**src/rtl/ball_pkg.sv**
```systemverilog
// ============================================================================
// Module      : ball_pkg
// Description : Shared constants for the ball renderer pipeline.
// Revision    : 1.0 - initial release
// ============================================================================
`default_nettype none

package ball_pkg;

    localparam int c_latency = 3;
    localparam int c_color_w = 3;

    localparam int c_out_v = 3;
    localparam int c_out_r = 2;
    localparam int c_out_g = 1;
    localparam int c_out_b = 0;

    // Index width that stays legal for a single-channel build.
    function automatic int idx_w(input int n);
        return (n > 1) ? $clog2(n) : 1;
    endfunction

endpackage

`default_nettype wire

```
**src/rtl/ball_hit_test.sv**
```systemverilog
// ============================================================================
// Module      : ball_hit_test
// Description : Two-stage distance test of one pixel against one ball.
// Revision    : 1.0 - initial release
// ============================================================================
`default_nettype none

module ball_hit_test
    import ball_pkg::*;
#(
    parameter int HW = 12,
    parameter int VW = 11,
    parameter int CW = 10,
    parameter int RW = 6
) (
    input  logic          clk,
    input  logic          rst_n,
    input  logic [HW-1:0] hcounter,
    input  logic [VW-1:0] vcounter,
    input  logic [CW-1:0] x,
    input  logic [CW-1:0] y,
    input  logic [RW-1:0] radius,
    input  logic          act,
    output logic          hit
);

    localparam int c_dw = ((HW > VW) ? HW : VW) + 1;
    localparam int c_sw = 2 * c_dw + 1;

    logic [c_dw-1:0] w_h, w_v, w_x, w_y;
    logic signed [c_dw-1:0] r_dx, r_dy;
    logic [RW-1:0] r_rad;
    logic          r_act;

    // Zero-extend before subtracting so edge coordinates never wrap.
    assign w_h = c_dw'(hcounter);
    assign w_v = c_dw'(vcounter);
    assign w_x = c_dw'(x);
    assign w_y = c_dw'(y);

    always_ff @(posedge clk or negedge rst_n) begin
        if (!rst_n) begin
            r_dx  <= '0;
            r_dy  <= '0;
            r_rad <= '0;
            r_act <= 1'b0;
        end else begin
            r_dx  <= $signed(w_h - w_x);
            r_dy  <= $signed(w_v - w_y);
            r_rad <= radius;
            r_act <= act;
        end
    end

    logic signed [2*c_dw-1:0] w_dxe, w_dye, w_dx2, w_dy2;
    logic [c_sw-1:0] w_sum, w_r2;

    assign w_dxe = (2*c_dw)'(r_dx);
    assign w_dye = (2*c_dw)'(r_dy);
    assign w_dx2 = w_dxe * w_dxe;
    assign w_dy2 = w_dye * w_dye;
    assign w_sum = c_sw'($unsigned(w_dx2)) + c_sw'($unsigned(w_dy2));
    assign w_r2  = c_sw'(r_rad) * c_sw'(r_rad);

    always_ff @(posedge clk or negedge rst_n) begin
        if (!rst_n) begin
            hit <= 1'b0;
        end else begin
            hit <= r_act && (w_sum <= w_r2);
        end
    end

endmodule

`default_nettype wire

```
**src/rtl/ball_renderer.sv**
```systemverilog
// ============================================================================
// Module      : ball_renderer
// Description : Per-pixel ball overlay with frame-synchronous shadow registers.
// Revision    : 1.0 - initial release
// ============================================================================
`default_nettype none

module ball_renderer
    import ball_pkg::*;
#(
    parameter int CNT = 3,
    parameter int HW  = 12,
    parameter int VW  = 11,
    parameter int CW  = 10,
    parameter int RW  = 6
) (
    input  logic                     clk,
    input  logic                     rst_n,
    input  logic                     frame_start,
    input  logic                     pix_valid,
    input  logic [HW-1:0]            hcounter,
    input  logic [VW-1:0]            vcounter,
    input  logic [CNT*CW-1:0]        xs,
    input  logic [CNT*CW-1:0]        ys,
    input  logic [CNT*RW-1:0]        radii,
    input  logic [CNT*c_color_w-1:0] colors,
    input  logic [CNT-1:0]           active,
    output logic                     out_valid,
    output logic [3:0]               out,
    output logic [idx_w(CNT)-1:0]    hit_idx
);

    localparam int c_iw = idx_w(CNT);

    logic [CNT*CW-1:0]        r_xs, r_ys;
    logic [CNT*RW-1:0]        r_radii;
    logic [CNT*c_color_w-1:0] r_colors;
    logic [CNT-1:0]           r_active;

    always_ff @(posedge clk or negedge rst_n) begin
        if (!rst_n) begin
            r_xs     <= '0;
            r_ys     <= '0;
            r_radii  <= '0;
            r_colors <= '0;
            r_active <= '0;
        end else if (frame_start) begin
            r_xs     <= xs;
            r_ys     <= ys;
            r_radii  <= radii;
            r_colors <= colors;
            r_active <= active;
        end
    end

    logic [CNT-1:0] w_hit;

    generate
        for (genvar gi = 0; gi < CNT; gi++) begin : g_ch
            ball_hit_test #(
                .HW (HW),
                .VW (VW),
                .CW (CW),
                .RW (RW)
            ) u_hit (
                .clk      (clk),
                .rst_n    (rst_n),
                .hcounter (hcounter),
                .vcounter (vcounter),
                .x        (r_xs[gi*CW +: CW]),
                .y        (r_ys[gi*CW +: CW]),
                .radius   (r_radii[gi*RW +: RW]),
                .act      (r_active[gi]),
                .hit      (w_hit[gi])
            );
        end
    endgenerate

    // Colors ride alongside the pixel so a mid-stream reload cannot recolor it.
    logic                     r_pv1, r_pv2;
    logic [CNT*c_color_w-1:0] r_col1, r_col2;

    always_ff @(posedge clk or negedge rst_n) begin
        if (!rst_n) begin
            r_pv1  <= 1'b0;
            r_pv2  <= 1'b0;
            r_col1 <= '0;
            r_col2 <= '0;
        end else begin
            r_pv1  <= pix_valid;
            r_pv2  <= r_pv1;
            r_col1 <= r_colors;
            r_col2 <= r_col1;
        end
    end

    logic [c_iw-1:0]      w_idx;
    logic [c_color_w-1:0] w_rgb;
    logic [3:0]           w_out;

    always_comb begin
        w_idx = '0;
        w_rgb = '0;
        w_out = '0;
        for (int i = CNT - 1; i >= 0; i--) begin
            if (w_hit[i]) begin
                w_idx = c_iw'(i);
                w_rgb = r_col2[i*c_color_w +: c_color_w];
            end
        end
        if (r_pv2 && (|w_hit)) begin
            w_out[c_out_v] = 1'b1;
            w_out[c_out_r] = w_rgb[2];
            w_out[c_out_g] = w_rgb[1];
            w_out[c_out_b] = w_rgb[0];
        end
    end

    always_ff @(posedge clk or negedge rst_n) begin
        if (!rst_n) begin
            out       <= '0;
            hit_idx   <= '0;
            out_valid <= 1'b0;
        end else begin
            out       <= w_out;
            hit_idx   <= (r_pv2 && (|w_hit)) ? w_idx : '0;
            out_valid <= r_pv2;
        end
    end

endmodule

`default_nettype wire
```
**config.mk**
```make
export PLATFORM = asap7
export DESIGN_NAME = ball_renderer
export DESIGN_NICKNAME = d
export VERILOG_FILES = /design/src/rtl/ball_pkg.sv /design/src/rtl/ball_hit_test.sv /design/src/rtl/ball_renderer.sv
export SDC_FILE = /design/constraint.sdc
export NUM_CORES = 2
export LEC_CHECK = 0
export BUFFER_PORTS_ARGS = -buffer_cell BUFx2_ASAP7_75t_R
export CORE_UTILIZATION = 45
export CORNER = TC
export CTS_BUF_LIST = BUFx4_ASAP7_75t_R BUFx8_ASAP7_75t_R
export DETAILED_ROUTE_END_ITERATION = 8
export HOLD_SLACK_MARGIN = 5.0
export PLACE_DENSITY = 0.61
export SLEW_MARGIN = 20
export SYNTH_ARGS = -nofsm -noshare
export SYNTH_HDL_FRONTEND = slang
export SYNTH_SLANG_ARGS = --single-unit
```
**constraint.sdc**
```tcl
# times in ps, capacitances in fF
create_clock -name clk -period 1430 [get_ports clk]
set_clock_uncertainty 5 [all_clocks]
set_input_delay 143 -clock clk [delete_from_list [all_inputs] [get_ports clk]]
set_output_delay 143 -clock clk [all_outputs]
set_load 0.5 [all_outputs]
```
==> metrics.txt <==
status=finished clean; Starting Density=45.3%; Hold Violations, Final=0; FF+latch count, synth=216; CP Capture Type=flop; CTS Hold Bufs=0; CTS tree=built; n_diodes=0; Synth area leader=FAx1; Final setup viols=0; core area=1480 sq um; Longest Clk Path Bufs=3; clock root buffer=BUFx8; Total GRT Usage=9.62%; first-pass GRT wire length=21.1 mm; Final nets=6463; CTS H-tree lvls=1; Final min period=1275 ps; drt wl/cell=2.15 um; Worst R2R Path Depth=25; area share of the largest cell type after synthesis=18.1%; Worst setup SP type=flop; Hold Path End=r_col2[1]; top cells by area, synth=FAx1, XNOR2x2, DFFASRHQNx1; vias post-DR=43918; WP data arrival=1344 ps; RSZ-0062 raised after global routing=no; die area=1650 sq um; Worst-Skew Late Latency=97 ps; remaining global-route overflow=0; post-detail-place hpwl=11.0 mm; worst slew pin tran=270 ps; Setup Buffers After CTS=0; drt initial violations=971; die width=40.6 um; CP Max Fanout=16; final max-slew violation count=0; Chip Height=40.6 um; post-synthesis sequential area ratio=12.2%; IO buf count=123; Critical Path RT=1499 ps; Post-Syn Area=669 sq um; Cells after Synth=5575; R2R Setup Slk=155 ps; fillers=7821; Avg Synthesized Cell Area=0.120 sq um; final setup TNS=0 ps; total clock sinks=216; post-route cell area=693 sq um; reg2reg start=g_ch[0].u_hit.r_dy[5]; Vias/cell=7.16; Residual DRC=0; num ports=124; worst r2r dst=g_ch[0].u_hit.hit; Worst Hold Launch=r_col1[1]; hold path depth=1; share of post-route cells with drive strength above 1=36.8%; DRT Wirelength=13.2 mm; fin crit share=89.1%; antenna viol nets, final=0; CTS buffer count=31; post-synth cell types=48; routability cong.=0.587; Initial DRT Pass Iterations=6; fmax=785 MHz; placed cell area=684 sq um; clk slew on worst S/H paths=16 ps; # rows=142; number of global-route vias before repair=40755; Max Cap Violations=0; Layout area overhead=3.58%; number of gates resized after cts=0; WS Path Type=flop to flop; worst hold-check path type=flop to flop; pin count of the biggest net entering global routing=113; normalized max-slew margin=15.6%; yosys synthesis warning count=1
==> cells in the final DEF, fill, tap and decap left out, types with 49 or more instances in the layout <==
cell / count
XNOR2x2: 635
OR4x1: 49
AND3x1: 93
NOR2x1: 553
OR3x1: 106
BUFx3: 49
OR2x2: 203
DFFASRHQNx1: 216
MAJx2: 361
AND2x2: 244
BUFx2: 121
INVx1: 1116
TIEHIx1: 216
FAx1: 593
XOR2x2: 217
OA211x2: 56
NAND2x1: 152
AO21x1: 264
OA21x2: 114
==> cell usage after synthesis (all sizes together) <==
| master | number |
|---|---|
| NOR3 | 12 |
| AO21 | 264 |
| OR5 | 14 |
| AO33 | 1 |
| AOI211 | 26 |
| AND4 | 26 |
| OR3 | 106 |
| XNOR2 | 636 |
| FA | 593 |
| AO221 | 30 |
| AO32 | 34 |
| NOR2 | 554 |
| MAJ | 361 |
| OA21 | 114 |
| INV | 1116 |
| BUF | 246 |
| OA211 | 56 |
| TIEHI | 1 |
| AOI22 | 6 |
| OA33 | 5 |
| NAND2 | 152 |
| OA221 | 1 |
| OR2 | 204 |
| AO22 | 14 |
| OAI21 | 48 |
| OA22 | 9 |
| AND3 | 93 |
| OR4 | 49 |
| XOR2 | 217 |
| AO211 | 10 |
| NAND3 | 5 |
| OAI22 | 10 |
| AOI221 | 5 |
| AO222 | 2 |
| OA222 | 1 |
| AOI21 | 46 |
| AND5 | 18 |
| AO31 | 9 |
| OA31 | 21 |
| AND2 | 244 |
| DFFASRHQN | 216 |
==> through the flow <==
step	hold slack (ps)	std cells	util, %	setup slack, ps
after floorplan	41.6	5790	-	242
after global placement	41.8	6074	46.4	197
after detailed placement	42.0	6074	46.4	166
after CTS	34.4	6131	46.9	167
after global routing	36.0	6133	47.0	115
final	37.6	6133	47.0	155
==> critical path, stage by stage, from the launching register on <==
cell         delay (ps)
DFFASRHQNx1         127
NOR2x1               44
FAx1                 94
INVx1                34
AND3x1               36
FAx1                106
XNOR2x2              57
FAx1                120
FAx1                 51
XNOR2x2              46
XNOR2x2              29
FAx1                 38
FAx1                 44
OA211x2              56
NAND2x1              11
OA211x2              30
AO221x1              25
AO32x1               32
AO32x1               35
OA31x2               35
OA31x2               29
OA31x2               31
MAJx2                35
OA31x2               31
AND5x1               44
OA221x2              23
==> how the worst max path moves through the flow <==
stage | cells after the start | endpoint | slack, ps | startpoint
final | 25 | g_ch[0].u_hit.hit | 155 | g_ch[0].u_hit.r_dy[5]
after floorplan | 32 | g_ch[2].u_hit.hit | 242 | g_ch[2].u_hit.r_dx[2]
after global routing | 26 | g_ch[0].u_hit.hit | 115 | g_ch[0].u_hit.r_dy[5]
after detailed placement | 26 | g_ch[0].u_hit.hit | 166 | g_ch[0].u_hit.r_dy[5]
after global placement | 26 | g_ch[0].u_hit.hit | 197 | g_ch[0].u_hit.r_dy[5]
after CTS | 26 | g_ch[0].u_hit.hit | 167 | g_ch[0].u_hit.r_dy[5]
==> cell families (layout without fill, tap and decap cells) <==
family | count (synthesis) | in the layout | synth area share, %
adder cells (fa/ha/maj) | 954 | 954 | 25.2
AND/OR/NAND/NOR | 1477 | 1477 | 19.8
AO/OA/AOI/OAI | 712 | 712 | 12.3
buffers and inverters | 1362 | 1349 | 10.0
XOR/XNOR | 853 | 853 | 20.4
other | 1 | 216 | 0.00654
flip-flops | 216 | 216 | 12.2
==> final cells by class <==
| type | count | area (sq um) | share of cell area [%] |
|---|---|---|---|
| multi-input combinational | 3996 | 520 | 75.0 |
| sequential | 216 | 81.9 | 11.8 |
| inverter | 1116 | 48.8 | 7.04 |
| timing repair buffer | 176 | 14.6 | 2.11 |
| tap | 356 | 10.4 | 1.50 |
| tie | 216 | 9.45 | 1.36 |
| clock buffer | 43 | 7.01 | 1.01 |
| clock inverter | 14 | 0.991 | 0.143 |
==> registers in the layout (all words and copies together), names as in the netlist <==
name,flops
g_ch.u_hit.r_dx,39
g_ch.u_hit.r_dy,36
r_xs,30
r_ys,30
g_ch.u_hit.r_rad,18
r_radii,18
r_col1,9
r_col2,9
r_colors,9
out,4
g_ch.u_hit.hit,3
g_ch.u_hit.r_act,3
r_active,3
hit_idx,2
out_valid,1
r_pv1,1
r_pv2,1
==> layer usage <==
metal,GRT usage (%),up-vias,wire length [um]
M1,-,16215,-
M2,24.6,25719,5460
M3,19.8,1880,6630
M4,1.50,104,958
M5,0.723,0,159
M6,0,0,0
M7,0,-,0
Power is not shown: default switching activity piles up to over one toggle a cycle in this logic, so the estimate is an artifact.
